### config.mk
export PLATFORM = ihp-sg13g2
export DESIGN_NAME = ram_wr_arbiter_flat
export DESIGN_NICKNAME = d
export VERILOG_FILES = /design/src/rtl/ram_wr_arbiter_pkg.sv /design/src/rtl/ram_wr_arbiter_if.sv /design/src/rtl/ram_wr_arbiter_rr_pick.sv /design/src/rtl/ram_wr_arbiter.sv /design/src/flat_wrapper.sv
export SDC_FILE = /design/constraint.sdc
export NUM_CORES = 1
export LEC_CHECK = 0
export ABC_AREA = 1
export BUFFER_PORTS_ARGS = -buffer_cell sg13g2_buf_2
export CORE_UTILIZATION = 30
export DETAILED_ROUTE_END_ITERATION = 12
export MAX_ROUTING_LAYER = Metal4
export PLACE_DENSITY = 0.51
export REMOVE_ABC_BUFFERS = 1
export SLEW_MARGIN = 40
export SYNTH_ARGS = -nofsm -noshare
export SYNTH_HDL_FRONTEND = slang
export SYNTH_HIERARCHICAL = 1
export SYNTH_SLANG_ARGS = --single-unit
export TNS_END_PERCENT = 5
### constraint.sdc
create_clock -name clk -period 3.3 [get_ports clk]
set_input_delay 0.495 -clock clk [delete_from_list [all_inputs] [get_ports clk]]
set_output_delay 0.495 -clock clk [all_outputs]
set_load 0.05 [all_outputs]
### src/rtl/ram_wr_arbiter_pkg.sv
// Shared types and helpers for the RAM write-side arbiter.
// Holds the FSM state encoding and the width helpers used for the round-robin pointer and memory depth.
package ram_ctrl_pkg;

   typedef enum logic {
      INIT = 1'b0,
      RUN  = 1'b1
   } state_t;

   // Index width for n requesters; never below 1 so a 2-entry pointer still has a bit.
   function automatic int clog2(input int n);
      int w;
      for (w = 1; (1 << w) < n; w++) begin
      end
      return w;
   endfunction

   function automatic int depth(input int aw);
      return 1 << aw;
   endfunction

endpackage

### src/rtl/ram_wr_arbiter_if.sv
// Requester handshake bus plus the two registered RAM write ports.
// The master side drives the requests; the slave side is the arbiter.
interface ram_wr_arbiter_if #(
   parameter int DATAWIDTH = 8,
   parameter int ADDRWIDTH = 3,
   parameter int NUM_REQ   = 4
);
   logic [NUM_REQ-1:0]           req_valid;
   logic [NUM_REQ-1:0]           req_ready;
   logic [NUM_REQ*ADDRWIDTH-1:0] req_addr;
   logic [NUM_REQ*DATAWIDTH-1:0] req_data;
   logic                         en_w1_n;
   logic [ADDRWIDTH-1:0]         addr_w1;
   logic [DATAWIDTH-1:0]         data_w1;
   logic                         en_w2_n;
   logic [ADDRWIDTH-1:0]         addr_w2;
   logic [DATAWIDTH-1:0]         data_w2;
   logic                         init_done;

   modport master (
      output req_valid, req_addr, req_data,
      input  req_ready, en_w1_n, addr_w1, data_w1, en_w2_n, addr_w2, data_w2, init_done
   );

   modport slave (
      input  req_valid, req_addr, req_data,
      output req_ready, en_w1_n, addr_w1, data_w1, en_w2_n, addr_w2, data_w2, init_done
   );
endinterface

### src/rtl/ram_wr_arbiter_rr_pick.sv
// Rotating-priority first-one finder: returns the first set bit of (vec & ~mask),
// searching upward from ptr and wrapping at N.
module rr_pick #(
   parameter int N  = 4,
   parameter int PW = 2
) (
   input  logic [N-1:0]  vec_i,
   input  logic [N-1:0]  mask_i,
   input  logic [PW-1:0] ptr_i,
   output logic [PW-1:0] idx_o,
   output logic          found_o
);
   logic [N-1:0] cand;

   assign cand = vec_i & ~mask_i;

   // Walk from the farthest offset back to ptr so the nearest candidate is written last.
   always_comb begin
      logic [PW:0] jx;
      idx_o   = '0;
      found_o = 1'b0;
      jx      = '0;
      for (int k = N - 1; k >= 0; k--) begin
         jx = {1'b0, ptr_i} + (PW + 1)'(k);
         if (jx >= (PW + 1)'(N)) begin
            jx = jx - (PW + 1)'(N);
         end
         if (cand[jx[PW-1:0]]) begin
            found_o = 1'b1;
            idx_o   = jx[PW-1:0];
         end
      end
   end
endmodule

### src/rtl/ram_wr_arbiter.sv
// Schedules up to two requester writes per clock onto the RAM's two write ports with
// round-robin priority, never issuing two writes to one address; optionally zero-fills first.
import ram_ctrl_pkg::*;

module ram_wr_arbiter #(
   parameter int DATAWIDTH = 8,
   parameter int ADDRWIDTH = 3,
   parameter int NUM_REQ   = 4,
   parameter int INIT_EN   = 1
) (
   input logic             clk,
   input logic             rst,
   ram_wr_arbiter_if.slave bus
);
   localparam int PW    = clog2(NUM_REQ);
   localparam int DEPTH = depth(ADDRWIDTH);
   localparam logic [ADDRWIDTH-1:0] INIT_LAST = ADDRWIDTH'(DEPTH / 2 - 1);

   state_t               state_q, state_d;
   logic [ADDRWIDTH-1:0] init_cnt_q, init_cnt_d;
   logic [PW-1:0]        rr_ptr_q, rr_ptr_d;
   logic                 en_w1_n_q, en_w1_n_d, en_w2_n_q, en_w2_n_d;
   logic [ADDRWIDTH-1:0] addr_w1_q, addr_w1_d, addr_w2_q, addr_w2_d;
   logic [DATAWIDTH-1:0] data_w1_q, data_w1_d, data_w2_q, data_w2_d;
   logic                 init_done_q;

   logic [ADDRWIDTH-1:0] addr_a [NUM_REQ];
   logic [DATAWIDTH-1:0] data_a [NUM_REQ];
   logic [NUM_REQ-1:0]   mask2;
   logic [NUM_REQ-1:0]   ready;
   logic [PW-1:0]        g1, g2;
   logic                 f1, f2;

   // Second grant excludes the first winner and anything aimed at the same word.
   generate
      for (genvar gi = 0; gi < NUM_REQ; gi++) begin : g_req
         assign addr_a[gi] = bus.req_addr[gi*ADDRWIDTH +: ADDRWIDTH];
         assign data_a[gi] = bus.req_data[gi*DATAWIDTH +: DATAWIDTH];
         assign mask2[gi]  = (g1 == PW'(gi)) || (addr_a[gi] == addr_a[g1]);
         assign ready[gi]  = (state_q == RUN) &&
                             ((f1 && (g1 == PW'(gi))) || (f2 && (g2 == PW'(gi))));
      end
   endgenerate

   rr_pick #(.N(NUM_REQ), .PW(PW)) u_pick1 (
      .vec_i(bus.req_valid), .mask_i('0), .ptr_i(rr_ptr_q), .idx_o(g1), .found_o(f1)
   );

   rr_pick #(.N(NUM_REQ), .PW(PW)) u_pick2 (
      .vec_i(bus.req_valid), .mask_i(mask2), .ptr_i(rr_ptr_q), .idx_o(g2), .found_o(f2)
   );

   function automatic logic [PW-1:0] wrap_inc(input logic [PW-1:0] g);
      return (g == PW'(NUM_REQ - 1)) ? '0 : g + 1'b1;
   endfunction

   always_comb begin
      state_d    = state_q;
      init_cnt_d = init_cnt_q;
      rr_ptr_d   = rr_ptr_q;
      en_w1_n_d  = 1'b1;
      addr_w1_d  = addr_w1_q;
      data_w1_d  = data_w1_q;
      en_w2_n_d  = 1'b1;
      addr_w2_d  = addr_w2_q;
      data_w2_d  = data_w2_q;
      case (state_q)
         INIT: begin
            en_w1_n_d  = 1'b0;
            en_w2_n_d  = 1'b0;
            addr_w1_d  = ADDRWIDTH'({init_cnt_q, 1'b0});
            addr_w2_d  = ADDRWIDTH'({init_cnt_q, 1'b1});
            data_w1_d  = '0;
            data_w2_d  = '0;
            init_cnt_d = init_cnt_q + 1'b1;
            if (init_cnt_q == INIT_LAST) begin
               state_d = RUN;
            end
         end
         RUN: begin
            if (f1) begin
               en_w1_n_d = 1'b0;
               addr_w1_d = addr_a[g1];
               data_w1_d = data_a[g1];
               rr_ptr_d  = wrap_inc(g1);
            end
            if (f2) begin
               en_w2_n_d = 1'b0;
               addr_w2_d = addr_a[g2];
               data_w2_d = data_a[g2];
               rr_ptr_d  = wrap_inc(g2);
            end
         end
      endcase
   end

   always_ff @(posedge clk) begin
      if (rst) begin
         state_q     <= (INIT_EN != 0) ? INIT : RUN;
         init_cnt_q  <= '0;
         rr_ptr_q    <= '0;
         en_w1_n_q   <= 1'b1;
         addr_w1_q   <= '0;
         data_w1_q   <= '0;
         en_w2_n_q   <= 1'b1;
         addr_w2_q   <= '0;
         data_w2_q   <= '0;
         init_done_q <= 1'b0;
      end else begin
         state_q     <= state_d;
         init_cnt_q  <= init_cnt_d;
         rr_ptr_q    <= rr_ptr_d;
         en_w1_n_q   <= en_w1_n_d;
         addr_w1_q   <= addr_w1_d;
         data_w1_q   <= data_w1_d;
         en_w2_n_q   <= en_w2_n_d;
         addr_w2_q   <= addr_w2_d;
         data_w2_q   <= data_w2_d;
         init_done_q <= (state_q == RUN);
      end
   end

   assign bus.req_ready = ready;
   assign bus.en_w1_n   = en_w1_n_q;
   assign bus.addr_w1   = addr_w1_q;
   assign bus.data_w1   = data_w1_q;
   assign bus.en_w2_n   = en_w2_n_q;
   assign bus.addr_w2   = addr_w2_q;
   assign bus.data_w2   = data_w2_q;
   assign bus.init_done = init_done_q;
endmodule

### src/flat_wrapper.sv
// flat-port wrapper written by rule: the top's interface ports become plain ports
module ram_wr_arbiter_flat 
#(
   parameter int DATAWIDTH = 8,
   parameter int ADDRWIDTH = 3,
   parameter int NUM_REQ   = 4,
   parameter int INIT_EN   = 1
)
  (clk, rst, bus_req_valid, bus_req_addr, bus_req_data, bus_req_ready, bus_en_w1_n, bus_addr_w1, bus_data_w1, bus_en_w2_n, bus_addr_w2, bus_data_w2, bus_init_done);
  ram_wr_arbiter_if #(.DATAWIDTH(DATAWIDTH), .ADDRWIDTH(ADDRWIDTH), .NUM_REQ(NUM_REQ)) bus_i ();
  input logic clk;
  input logic rst;
  input wire logic [$bits(bus_i.req_valid)-1:0] bus_req_valid;
  input wire logic [$bits(bus_i.req_addr)-1:0] bus_req_addr;
  input wire logic [$bits(bus_i.req_data)-1:0] bus_req_data;
  output wire logic [$bits(bus_i.req_ready)-1:0] bus_req_ready;
  output wire logic [$bits(bus_i.en_w1_n)-1:0] bus_en_w1_n;
  output wire logic [$bits(bus_i.addr_w1)-1:0] bus_addr_w1;
  output wire logic [$bits(bus_i.data_w1)-1:0] bus_data_w1;
  output wire logic [$bits(bus_i.en_w2_n)-1:0] bus_en_w2_n;
  output wire logic [$bits(bus_i.addr_w2)-1:0] bus_addr_w2;
  output wire logic [$bits(bus_i.data_w2)-1:0] bus_data_w2;
  output wire logic [$bits(bus_i.init_done)-1:0] bus_init_done;
  assign bus_i.req_valid = bus_req_valid;
  assign bus_i.req_addr = bus_req_addr;
  assign bus_i.req_data = bus_req_data;
  assign bus_req_ready = bus_i.req_ready;
  assign bus_en_w1_n = bus_i.en_w1_n;
  assign bus_addr_w1 = bus_i.addr_w1;
  assign bus_data_w1 = bus_i.data_w1;
  assign bus_en_w2_n = bus_i.en_w2_n;
  assign bus_addr_w2 = bus_i.addr_w2;
  assign bus_data_w2 = bus_i.data_w2;
  assign bus_init_done = bus_i.init_done;
  ram_wr_arbiter #(.DATAWIDTH(DATAWIDTH), .ADDRWIDTH(ADDRWIDTH), .NUM_REQ(NUM_REQ), .INIT_EN(INIT_EN)) u_core (.clk(clk), .rst(rst), .bus(bus_i));
endmodule
After elaboration in Yosys (flattened, before gate mapping):

Cells that the tools add are included.
Widths: inputs -> output; s select.

* flip-flop bits (word level): 31
* logic and storage cells: 138
* output and inout bits: 29
* input port bits: 50

* reduce and logical (&&, ||, !) cells: 24
* order comparisons: 10
* bitwise gates (word level): 5
* equal/unequal tests: 13
* mux-type cells: 66
* add/sub/neg operators: 10

Operators by type and width (number)
* $mux 8: 6
* $bmux 8 s2: 2
* $mux 2: 16
* $pmux 8 s2: 2
* $mux 1: 20
* $mux 3: 6
* $bmux 1 s2: 8
* $ge 3x3->1 const B: 5
* $bmux 3 s2: 2
* $eq 3x3->1: 4
* $logic_and 1x1->1: 12
* $lt 2x3->1 const B: 4
* $pmux 3 s2: 2
* $eq 2x2->1 const B: 4
* $logic_or 1x1->1: 8
* $sub 2x1->2 const B: 4
* $add 2x2->3 const B: 2
* $not 2->3: 2
* $add 2x1->2 const B: 2
* $and 4x4->4: 1
* $eq 2x1->1 const B: 2
* $logic_not 2->1: 2
* $ne 2x2->1 const B: 2
* $not 4->4: 1
* 8 further kinds: 9

Depth between registers and ports, before layout:

Gate-level depths: netlist of the first run.

* depth after elaboration: 29
* gate-level depth with buffers: 34
* depth with buffers taken out: 33

Cells and area by module:

The synthesis of the first run kept the hierarchy.

Modules (own cells, without submodules)
* ram_wr_arbiter: area an instance 3777.8 µm², seq. area each 1518.7 µm², cells each 298, instances 1
* rr_pick: area an instance 368.3 µm², seq. area each 0.0 µm², cells each 45, instances 2

Worst setup path before layout of the first run:

Ideal clock, no wire load.

* path type: input to output
* from: input bus_req_valid[3]
* to: output bus_req_ready[2]
* stages: 28
* slack: -0.097 ns
* path buffers: 2
* arrival time: 2.902 ns
* data required time: 2.805 ns
* cell sequence: nand3_1 > nand2_1 > inv_1 > nor2_1 > nor2_2 > nand2_2 > nand2_1 > nand2_1 > inv_4 > nor2_2 > buf_8 > nand2_2 > nand3_1 > xnor2_1 > nor2b_1 > inv_1 > nand3_1 > nand2_1 > inv_1 > nor2_1 > nor2_2 > nand2_2 > nand2_1 > nand2_1 > nor2_1 > buf_2 > inv_1 > o21ai_1

* longest elaborated chain between the ends: 24
* elaborated cells on any way between the ends: 55
* classes of those cells: eq/ne: 8; mux: 35; bitwise: 3; reduce/logical: 9

Ends and longest elaborated chain
* start: declaration: line flat_wrapper.sv:13 `input wire logic [$bits(bus_i.req_valid)-1:0] bus_req_valid;`
* $bmux 1 s2: line ram_wr_arbiter_rr_pick.sv:28 `if (cand[jx[PW-1:0]]) begin`
* $mux 1 (implied by the code): line ram_wr_arbiter_rr_pick.sv:28
* $mux 2 (3 in a row): line ram_wr_arbiter_rr_pick.sv:28
* $mux 2 *: line ram_wr_arbiter_rr_pick.sv:28
* net u_core.g1[0]: line ram_wr_arbiter.sv:31 `logic [PW-1:0] g1, g2;`
* $not 2->3 (implied by the code): line ram_wr_arbiter.sv:39 `assign mask2[gi] = (g1 == PW'(gi)) || (addr_a[gi] == addr_a[g1]);`
* $bmux 3 s2: line ram_wr_arbiter.sv:39
* $mux 3 (implied by the code) (2 in a row): line ram_wr_arbiter.sv:39
* (+2 left out)
* net u_core.mask2[3]: line ram_wr_arbiter.sv:29 `logic [NUM_REQ-1:0] mask2;`
* (+3 left out)
* $mux 1 (implied by the code): line ram_wr_arbiter_rr_pick.sv:28
* $mux 2 (3 in a row): line ram_wr_arbiter_rr_pick.sv:28
* $mux 2 *: line ram_wr_arbiter_rr_pick.sv:28
* net u_core.g2[0]: line ram_wr_arbiter.sv:31
* $eq 2x2->1 *: line ram_wr_arbiter.sv:41 `((f1 && (g1 == PW'(gi))) || (f2 && (g2 == PW'(gi))));`
* $logic_and 1x1->1 *: line ram_wr_arbiter.sv:41
* $logic_or 1x1->1 *: line ram_wr_arbiter.sv:41
* $logic_and 1x1->1 *: line ram_wr_arbiter.sv:40 `assign ready[gi] = (state_q == RUN) &&`
* end: declaration: line flat_wrapper.sv:16 `output wire logic [$bits(bus_i.req_ready)-1:0] bus_req_ready;`

The timed path passes the listed nets; every way through them passes the cells marked *. The select of a mux whose other input is x is not followed.

Final worst setup path of the first run:

* from: input bus_req_valid[2]
* to: output bus_req_ready[0]

* longest elaborated chain between the ends: 24
* elaborated cells on any way between the ends: 55
* classes of those cells: eq/ne: 7; mux: 35; bitwise: 3; reduce/logical: 10

Ends and longest elaborated chain (line)
* $bmux 1 s2: ram_wr_arbiter_rr_pick.sv:28
* $mux 1 (implied by the code): ram_wr_arbiter_rr_pick.sv:28
* $mux 2 (3 in a row): ram_wr_arbiter_rr_pick.sv:28
* $mux 2 *: ram_wr_arbiter_rr_pick.sv:28
* net u_core.g1[1]: ram_wr_arbiter.sv:31
* $not 2->3 (implied by the code): ram_wr_arbiter.sv:39
* $bmux 3 s2: ram_wr_arbiter.sv:39
* $mux 3 (implied by the code) (2 in a row): ram_wr_arbiter.sv:39
* (+2 left out)
* net u_core.mask2[0]: ram_wr_arbiter.sv:29
* (+3 left out)
* $mux 1 (implied by the code): ram_wr_arbiter_rr_pick.sv:28
* $mux 2 (3 in a row): ram_wr_arbiter_rr_pick.sv:28
* $mux 2 *: ram_wr_arbiter_rr_pick.sv:28
* net u_core.g2[0]: ram_wr_arbiter.sv:31
* $logic_not 2->1 *: ram_wr_arbiter.sv:41
* $logic_and 1x1->1 *: ram_wr_arbiter.sv:41
* $logic_or 1x1->1 *: ram_wr_arbiter.sv:41
* $logic_and 1x1->1 *: ram_wr_arbiter.sv:40

Marked as above.

==> results_dict.tcl, run 1 <==
set metrics [dict create \
    status "complete, but fails checks" \
    violations "setup timing" \
    numPortBuffers 78 \
    taps 0 \
    grt_max_degree 9 \
    total_power_mw 1.36 \
    crit_top_cell "nand2_1" \
    worstSetupPathType "input pin to output pin" \
    worst_pin_slew_ps 219 \
    ys.flop_type "dfrbpq_1" \
    cp-end-kind "output pin" \
    gp_congestion 0.684 \
    place_inst 553 \
    drv_slew 0 \
    vias 3195 \
    clk_path_buf_depth 2 \
    setup-violations-final 4 \
    grt_pass1_wl_um 20600 \
    path_clk_slew_ps 40 \
    final_cell_area_um2 6260 \
    synth_seq_cells 31 \
    cp_data_required_time_ps 2800 \
    metal3_usage_pct 12.2 \
    syn_area_um2 4520 \
    startpoint_type "input pin" \
    yosysSeqAreaShare_pct 33.6 \
    yosys_warnings 6 \
    dp_slack_ps -164 \
    drc 0 \
    worst-path-max-fanout 5 \
    area_delta_synth_final_pct 38.6 \
    min_path_type "flop to flop" \
    synthTopCellsByCount "nand2_1 (108), nand3_1 (45), a22oi_1 (43)" \
    drv_fanout 0 \
    dpl_cell_area_um2 5850 \
    synthTopCellsByArea "dfrbpq_1 (34%), nand2_1 (17%), a22oi_1 (10%)" \
    numCtsBuffers 9 \
    timing.final.ws_setup_ps -53.2 \
    fin_hold_ws_ps 308 \
    worst-path-buf-inv 8 \
    leakagePower_nw 549 \
    grt_pass1_vias 3275 \
    critPathArrivalTime_ps 2860 \
    metal2_usage_pct 17.9 \
    power_density_nw_per_um2 218 \
    cap_violations 0 \
    synth_most_common_cell "nand2_1" \
    critPathSlowestCell "nand3_1" \
    yosys.area.top_type_share_pct 33.6 \
    crit_family "simple AND/OR/NAND/NOR gates" \
    core_um2 14800 \
    cts-root-buf "buf_4" \
    vias_per_cell 5.55 \
    rsz0062_at_grt "yes" \
    final_net_count 627 \
    utilization_pct 42.3 \
    hold_violations 0 \
    dieArea_um2 24900 \
    cts_tree "done" \
    max_stage_delay_ps 210 \
    first_pass_iters 4 \
    drt_wl_total_um 13500 \
    fp.dieH_um 158 \
    post-synth-top-area-cell "dfrbpq_1" \
    rows 32 \
    grt-busiest-layer "Metal2" \
    fin_crit_sh_pct 102 \
    cts-htree-levels 3 \
    ir_worst_vdd_mv 4.79 \
    synth_cells 388 \
    ant_nets 0 \
    io_pins 79 \
    min_period_ps 3350 \
    wl_per_cell_um 23.4 \
    fin_cells 576 \
    antenna_found_initial 0 \
    yosysUniqueCellTypes 26 \
    grt.metal4_usage_pct 0.147 \
    dp_hpwl_um 10900 \
    finClkSkew_ps 6.94 \
    start_util_pct 30.5 \
    relSlewSlack_pct 91.2 \
    clkLatencyLatePin_ps 220 \
    final_layout_size_suffix_gt1_share_pct 25.7 \
    fmax_ghz 0.298 \
    drt_iter0_drc 165 \
    cts_sinks 31 \
    n_antenna_cell 0 \
    grt_usage_pct 10.3 \
    syn_area_per_cell_um2 11.6 \
    globalRouteOverflowTotal 0 \
    setup-tns-final_ps -133 \
    die_w_um 158 \
]
-- power breakdown --
part           switching (mW)  internal, mW
Combinational           0.382         0.246
Clock                  0.0896         0.100
Sequential            0.00980         0.535
-- placed cells by master, fill, tap and decap left out, drive strengths merged --
| cell | netlist | routed |
|---|---|---|
| nor3 | 6 | 6 |
| and3 | 1 | 1 |
| buf | 14 | 168 |
| a221oi | 1 | 1 |
| a22oi | 43 | 43 |
| nor2 | 41 | 41 |
| nor2b | 5 | 5 |
| dfrbpq | 31 | 31 |
| tiehi | 1 | 31 |
| a21oi | 18 | 18 |
| o21ai | 7 | 7 |
| nand2b | 4 | 4 |
| nand3 | 45 | 45 |
| xnor2 | 5 | 5 |
| nand2 | 117 | 117 |
| xor2 | 1 | 1 |
| inv | 45 | 46 |
| nand4 | 2 | 2 |
| tielo | 1 | 4 |
-- sequential cells by signal, summed over array words and instances (netlist names) --
register and flops:
u_core/rr_ptr_q 2, u_core/bus.data_w2 8, u_core/init_cnt_q 3, u_core/bus.addr_w2 3, u_core/bus.en_w1_n 1, u_core/bus.init_done 1
u_core/bus.addr_w1 3, u_core/bus.en_w2_n 1, u_core/state_q 1, u_core/bus.data_w1 8
-- kinds of logic after synthesis --
kind of cell,share of synthesized area [%]
AOI/OAI and AO/OA,15.7
other,0.322
buffers and inverters,9.00
xor gates and xnor gates,1.93
DFF,33.6
and+or+nand+nor,39.4
-- tightest hold or removal path, cell delays in order (launching register included) --
cell      delay (ps)
dfrbpq_1         180
nand2_1           40
a21oi_1           60
-- layout make-up --
| cell class | count | area, µm² |
|---|---|---|
| Clock buffer | 9 | 131 |
| Multi-Input combinational cell | 296 | 2670 |
| Tie cell | 35 | 254 |
| Fill cell | 1022 | 8540 |
| Timing Repair Buffer | 159 | 1410 |
| Inverter | 45 | 274 |
| Clock inverter | 1 | 5.44 |
| Sequential cell | 31 | 1520 |
-- routing by layer --
layer	share of wire (%)	routed length, µm
Metal5	0	0
Metal4	3.4	454
Metal3	45	6050
Metal2	52	6980
-- repair_timing --
item                                    CTS  global route
hold buffers                              0             0
gates resized for setup                   8            33
setup buffers                             4             9
pin swaps                                 2            24
endpoints found under the setup margin    4            15
-- worst paths after layout --
kind                                       startpoint               endpoint  slack [ps]  cells past startpoint
worst max-delay path                 bus_req_valid[2]       bus_req_ready[0]         -50                     32
worst max register to register     u_core/rr_ptr_q[0]  u_core/bus.addr_w2[2]         220                     34
worst min-delay path            u_core/bus.data_w1[0]  u_core/bus.data_w1[0]         310                      2
worst min register to register  u_core/bus.data_w1[0]  u_core/bus.data_w1[0]         310                      2
Power figures use the tool's default switching activity.
==> run 2: changes to the inputs <==
--- a/config.mk
+++ b/config.mk
@@ -11,7 +11,6 @@
 export DETAILED_ROUTE_END_ITERATION = 12
 export MAX_ROUTING_LAYER = Metal4
 export PLACE_DENSITY = 0.51
-export REMOVE_ABC_BUFFERS = 1
 export SLEW_MARGIN = 40
 export SYNTH_ARGS = -nofsm -noshare
 export SYNTH_HDL_FRONTEND = slang
==> run 2 against run 1 <==
Effect of this change: the run now ends clean; combinational power is 5.4% lower; via count down 5.4%; clock skew is 3.8 ps lower; first-iteration DRC count increased by 9.1%; sequential power barely moved; worst hold slack better by 0.90 ps; maximum frequency increased by 2.8%; critical path depth shrank 2; count of clock-buffer cells in the layout did not move; largest cell class unchanged; highest routed layer unchanged.
==> results_dict.tcl, run 2 (synthesized netlist as in run 1, its figures left out) <==
set metrics [dict create \
    status "completed" \
    gp_congestion 0.705 \
    rsz0062_at_grt "yes" \
    crit_top_cell "nand2_2" \
    multiInputGateArea_um2 2700 \
    finClkSkew_ps 3.17 \
    rr_endpoint "u_core/bus.data_w2[5]" \
    max_stage_delay_ps 170 \
    dp_hpwl_um 10600 \
    power_frac_comb_pct 44.7 \
    fin_crit_sh_pct 98.8 \
    worst-path-max-fanout 6 \
    place_inst 523 \
    holdBufCountCts 0 \
    grt_pass1_wl_um 19600 \
    r2r_cells 35 \
    p_switching_uw 468 \
    final_cell_area_um2 6050 \
    drv_slew 0 \
    fmax_ghz 0.307 \
    utilization_pct 40.8 \
    drt_wl_total_um 13100 \
    n_antenna_cell 0 \
    relSlewSlack_pct 91.5 \
    crit_family "simple AND/OR/NAND/NOR gates" \
    p_int_uw 860 \
    cts-root-buf "buf_4" \
    vias 3024 \
    clkLatencyLatePin_ps 220 \
    leakagePower_nw 564 \
    drt_iter0_drc 180 \
    p_seq_share_pct 41.0 \
    grt_max_degree 9 \
    die_w_um 158 \
    cp-end-kind "output pin" \
    path_depth 30 \
    numCtsBuffers 9 \
    hold_violations 0 \
    taps 0 \
    cts_sinks 31 \
    endpoint "bus_req_ready[1]" \
    ant_nets 0 \
    drc 0 \
    worst_pin_slew_ps 214 \
    swShare_pct 35.2 \
    start_util_pct 30.5 \
    grt_pass1_vias 3055 \
    cp_data_required_time_ps 2800 \
    power_density_nw_per_um2 220 \
    rows 32 \
    layout_commonest_cell "nand2_1" \
    first_pass_iters 4 \
    total_power_mw 1.33 \
    min_path_type "flop to flop" \
    cts-htree-levels 3 \
    final_layout_size_suffix_gt1_share_pct 28.0 \
    setup-tns-final_ps 0 \
    final_net_count 598 \
    fill_cells 1009 \
    area_delta_synth_final_pct 33.9 \
    worstSetupPathType "input pin to output pin" \
    min_period_ps 3260 \
    antenna_found_initial 0 \
    worst-path-buf-inv 7 \
    ir_worst_vdd_mv 4.96 \
    cap_violations 0 \
    cts_tree "done" \
    wl_per_cell_um 24.0 \
    final_cell_mix "nand2_1 (90), buf_2 (76), buf_1 (46)" \
    path_clk_slew_ps 40 \
    fin_cells 547 \
    worstSetupStartpoint "bus_req_valid[3]" \
    reg2reg_slack_ps 310 \
    setup-violations-final 0 \
    grt_usage_pct 9.82 \
    dieArea_um2 24900 \
    drv_fanout 0 \
    core_um2 14800 \
    dpl_cell_area_um2 5630 \
    fp.dieH_um 158 \
    numPortBuffers 78 \
    critPathArrivalTime_ps 2770 \
    clkPwrFrac_pct 14.3 \
    critPathSlowestCell "buf_4" \
    io_pins 79 \
    register_area_um2 1520 \
    clk_path_buf_depth 2 \
    vias_per_cell 5.53 \
    startpoint_type "input pin" \
    rr_startpoint "u_core/rr_ptr_q[0]" \
    globalRouteOverflowTotal 0 \
]
## run 2: final cells by class
type                            count  share of cell area, %
Timing Repair Buffer              130                   19.1
Clock inverter                      1                 0.0900
Clock buffer                        9                   2.16
Sequential cell                    31                   25.2
Inverter                           45                   4.62
Multi-Input combinational cell    296                   44.6
Tie cell                           35                   4.20
## run 2: worst min path at each step
| stage | start | endpoint | slack [ps] | depth (start not counted) |
|---|---|---|---|---|
| after floorplan | u_core/init_cnt_q[2] | u_core/init_cnt_q[2] | 290 | 2 |
| after global placement | u_core/bus.data_w1[2] | u_core/bus.data_w1[2] | 300 | 2 |
| after detailed placement | u_core/bus.data_w1[2] | u_core/bus.data_w1[2] | 300 | 2 |
| after CTS | u_core/bus.data_w1[0] | u_core/bus.data_w1[0] | 310 | 2 |
| after global routing | u_core/bus.data_w2[5] | u_core/bus.data_w2[5] | 330 | 2 |
| final | u_core/bus.data_w2[5] | u_core/bus.data_w2[5] | 310 | 2 |
## run 2: per-stage QoR
stage / setup WS (ps) / hold slack (ps)
after floorplan: 14.1 / 290
after global placement: -27.2 / 296
after detailed placement: -40.2 / 301
after CTS: 5.43 / 314
after global routing: -207 / 329
final: 38.5 / 309
## run 2: per-layer routing
layer / track usage, % / wire length, µm
Metal2: 17.1 / 6670
Metal3: 11.8 / 5980
Metal4: 0 / 478
Metal5: - / 0
## run 2: repair_timing
action	CTS	global route
pin swaps	3	28
setup buffers	4	10
setup endpoints to repair	4	11
resized for setup	9	36
## run 2: worst register-to-register path: cells and delay by family (launching register included)
| family | cells | stage delay (ps) |
|---|---|---|
| simple gates | 25 | 1760 |
| compound gates | 1 | 80 |
| flops | 1 | 210 |
| buf+inv | 9 | 790 |
## run 2: power groups by stage
stage | logic (mW) | clock network (mW) | registers [mW]
floorplan | 0.350 | 0 | 0.572
global placement | 0.521 | 0 | 0.549
detailed placement | 0.521 | 0 | 0.550
CTS | 0.543 | 0.199 | 0.545
global route | 0.650 | 0.214 | 0.546
finish | 0.594 | 0.190 | 0.544
==> run 3: changes to the inputs <==
--- a/config.mk
+++ b/config.mk
@@ -10,7 +10,6 @@
 export CORE_UTILIZATION = 30
 export DETAILED_ROUTE_END_ITERATION = 12
 export MAX_ROUTING_LAYER = Metal4
-export PLACE_DENSITY = 0.51
 export SLEW_MARGIN = 40
 export SYNTH_ARGS = -nofsm -noshare
 export SYNTH_HDL_FRONTEND = slang
==> run 3 against run 2 <==
Effect of this change: cell count grew 0.37%; sequential power is essentially flat; combinational power grew 1%; routed wire length shrank 3.6%; global-route usage shrank 0.41 points; total power grew 0.66%; die area is the same; design area grew 0.57%; sequential cell count is the same; count of clock-buffer cells in the layout is the same.
==> results_dict.tcl, run 3 (synthesized netlist as in run 1, its figures left out) <==
set metrics [dict create \
    setup-tns-final_ps 0 \
    final_cell_area_um2 6080 \
    grt_pass1_wl_um 18900 \
    power_density_nw_per_um2 220 \
    drv_fanout 0 \
    critPathSlowestCell "buf_4" \
    relSlewSlack_pct 85.1 \
    fmax_ghz 0.306 \
    taps 0 \
    crit_top_cell "nand2_2" \
    drt_iter0_drc 186 \
    cp-end-kind "output pin" \
    worst-path-max-fanout 6 \
    cts_sinks 31 \
    worstHoldStart "u_core/bus.data_w2[6]" \
    final_cell_mix "nand2_1 (92), buf_2 (77), buf_1 (47)" \
    clk_path_buf_depth 2 \
    ant_nets 0 \
    vias_per_cell 5.56 \
    status "completed" \
    drc 0 \
    drt_wl_total_um 12700 \
    n_antenna_cell 0 \
    timing.final.ws_setup_ps 29.6 \
    gp_congestion 0.721 \
    finClkSkew_ps 7.80 \
    register_area_um2 1520 \
    fill_cells 1022 \
    clkLatencyLatePin_ps 220 \
    wl_per_cell_um 23.1 \
    cts-root-buf "buf_4" \
    cts_tree "done" \
    grt_max_degree 9 \
    cts-htree-levels 3 \
    core_um2 14800 \
    ir_worst_vdd_mv 2.34 \
    worst_pin_slew_ps 372 \
    numPortBuffers 78 \
    fin_crit_sh_pct 99.1 \
    multiInputGateArea_um2 2700 \
    cap_violations 0 \
    layout_commonest_cell "nand2_1" \
    holdBufCountCts 0 \
    grt_pass1_vias 3017 \
    final_layout_size_suffix_gt1_share_pct 28.8 \
    dieArea_um2 24900 \
    area_delta_synth_final_pct 34.7 \
    max_stage_delay_ps 170 \
    io_pins 79 \
    final_net_count 600 \
    dpl_cell_area_um2 5590 \
    path_clk_slew_ps 40 \
    dp_slack_ps -60.5 \
    grt_usage_pct 9.41 \
    startpoint_type "input pin" \
    globalRouteOverflowTotal 0 \
    antenna_found_initial 0 \
    total_power_mw 1.34 \
    start_util_pct 30.5 \
    worstSetupStartpoint "bus_req_valid[3]" \
    drv_slew 0 \
    fin_hold_ws_ps 308 \
    rr_startpoint "u_core/rr_ptr_q[0]" \
    worstSetupPathType "input pin to output pin" \
    critPathArrivalTime_ps 2780 \
    first_pass_iters 4 \
    rows 32 \
    min_path_type "flop to flop" \
    setup-violations-final 0 \
    rsz0062_at_grt "yes" \
    fp.dieH_um 158 \
    hold_violations 0 \
    cp_data_required_time_ps 2800 \
    min_period_ps 3270 \
    dp_hpwl_um 10200 \
    die_w_um 158 \
    numCtsBuffers 9 \
    leakagePower_nw 557 \
    vias 3054 \
]
-- run 3: cell types whose count changed in the layout (fill, tap and decap cells not counted), sizes merged --
| cell | change |
|---|---|
| buf | +2 |
-- run 3: path summary, 6_finish.rpt --
| check | end | slack (ps) | depth (start not counted) |
|---|---|---|---|
| worst max-delay path | bus_req_ready[2] | 30 | 29 |
| worst min-delay path | u_core/bus.data_w2[6] | 310 | 2 |
| worst max register to register | u_core/bus.data_w2[0] | 380 | 33 |
| worst min register to register | u_core/bus.data_w2[6] | 310 | 2 |
-- run 3: critical path: cells and delay by family --
| kind | cells | cell delay (ps) |
|---|---|---|
| buffers and inverters | 6 | 500 |
| AO/OA/AOI/OAI | 1 | 140 |
| AND/OR/NAND/NOR | 22 | 1640 |
-- run 3: power by group --
part	switching, mW	internal, mW
sequential	0.00871	0.535
combinational	0.368	0.232
clock	0.0920	0.100
total	0.469	0.867
-- run 3: area by class of cell --
| class | instances | share of cell area (%) |
|---|---|---|
| clock buffer | 9 | 2.15 |
| sequential | 31 | 25.0 |
| multi-input combinational | 296 | 44.4 |
| timing repair buffer | 132 | 19.3 |
| clock inverter | 1 | 0.0895 |
| inverter | 45 | 4.83 |
| tie | 35 | 4.18 |
-- run 3: metrics by stage --
stage                     util (%)  instances
after floorplan                  -        421
after global routing          41.1        549
after global placement        37.8        517
final                         41.1        549
after detailed placement      37.8        517
after CTS                     39.4        534
-- run 3: what timing repair did --
item / 4_1_cts / 5_1_grt
pin swaps: 6 / 31
endpoints found under the setup margin: 4 / 8
setup buffers: 7 / 16
gates resized for setup: 11 / 38
-- run 3: layer usage --
metal | wire length (µm) | global-route usage [%] | share of wire [%]
Metal2 | 6530 | 16.4 | 52
Metal3 | 5570 | 11.2 | 44
Metal4 | 555 | 0.129 | 4.4
Metal5 | 0 | - | 0
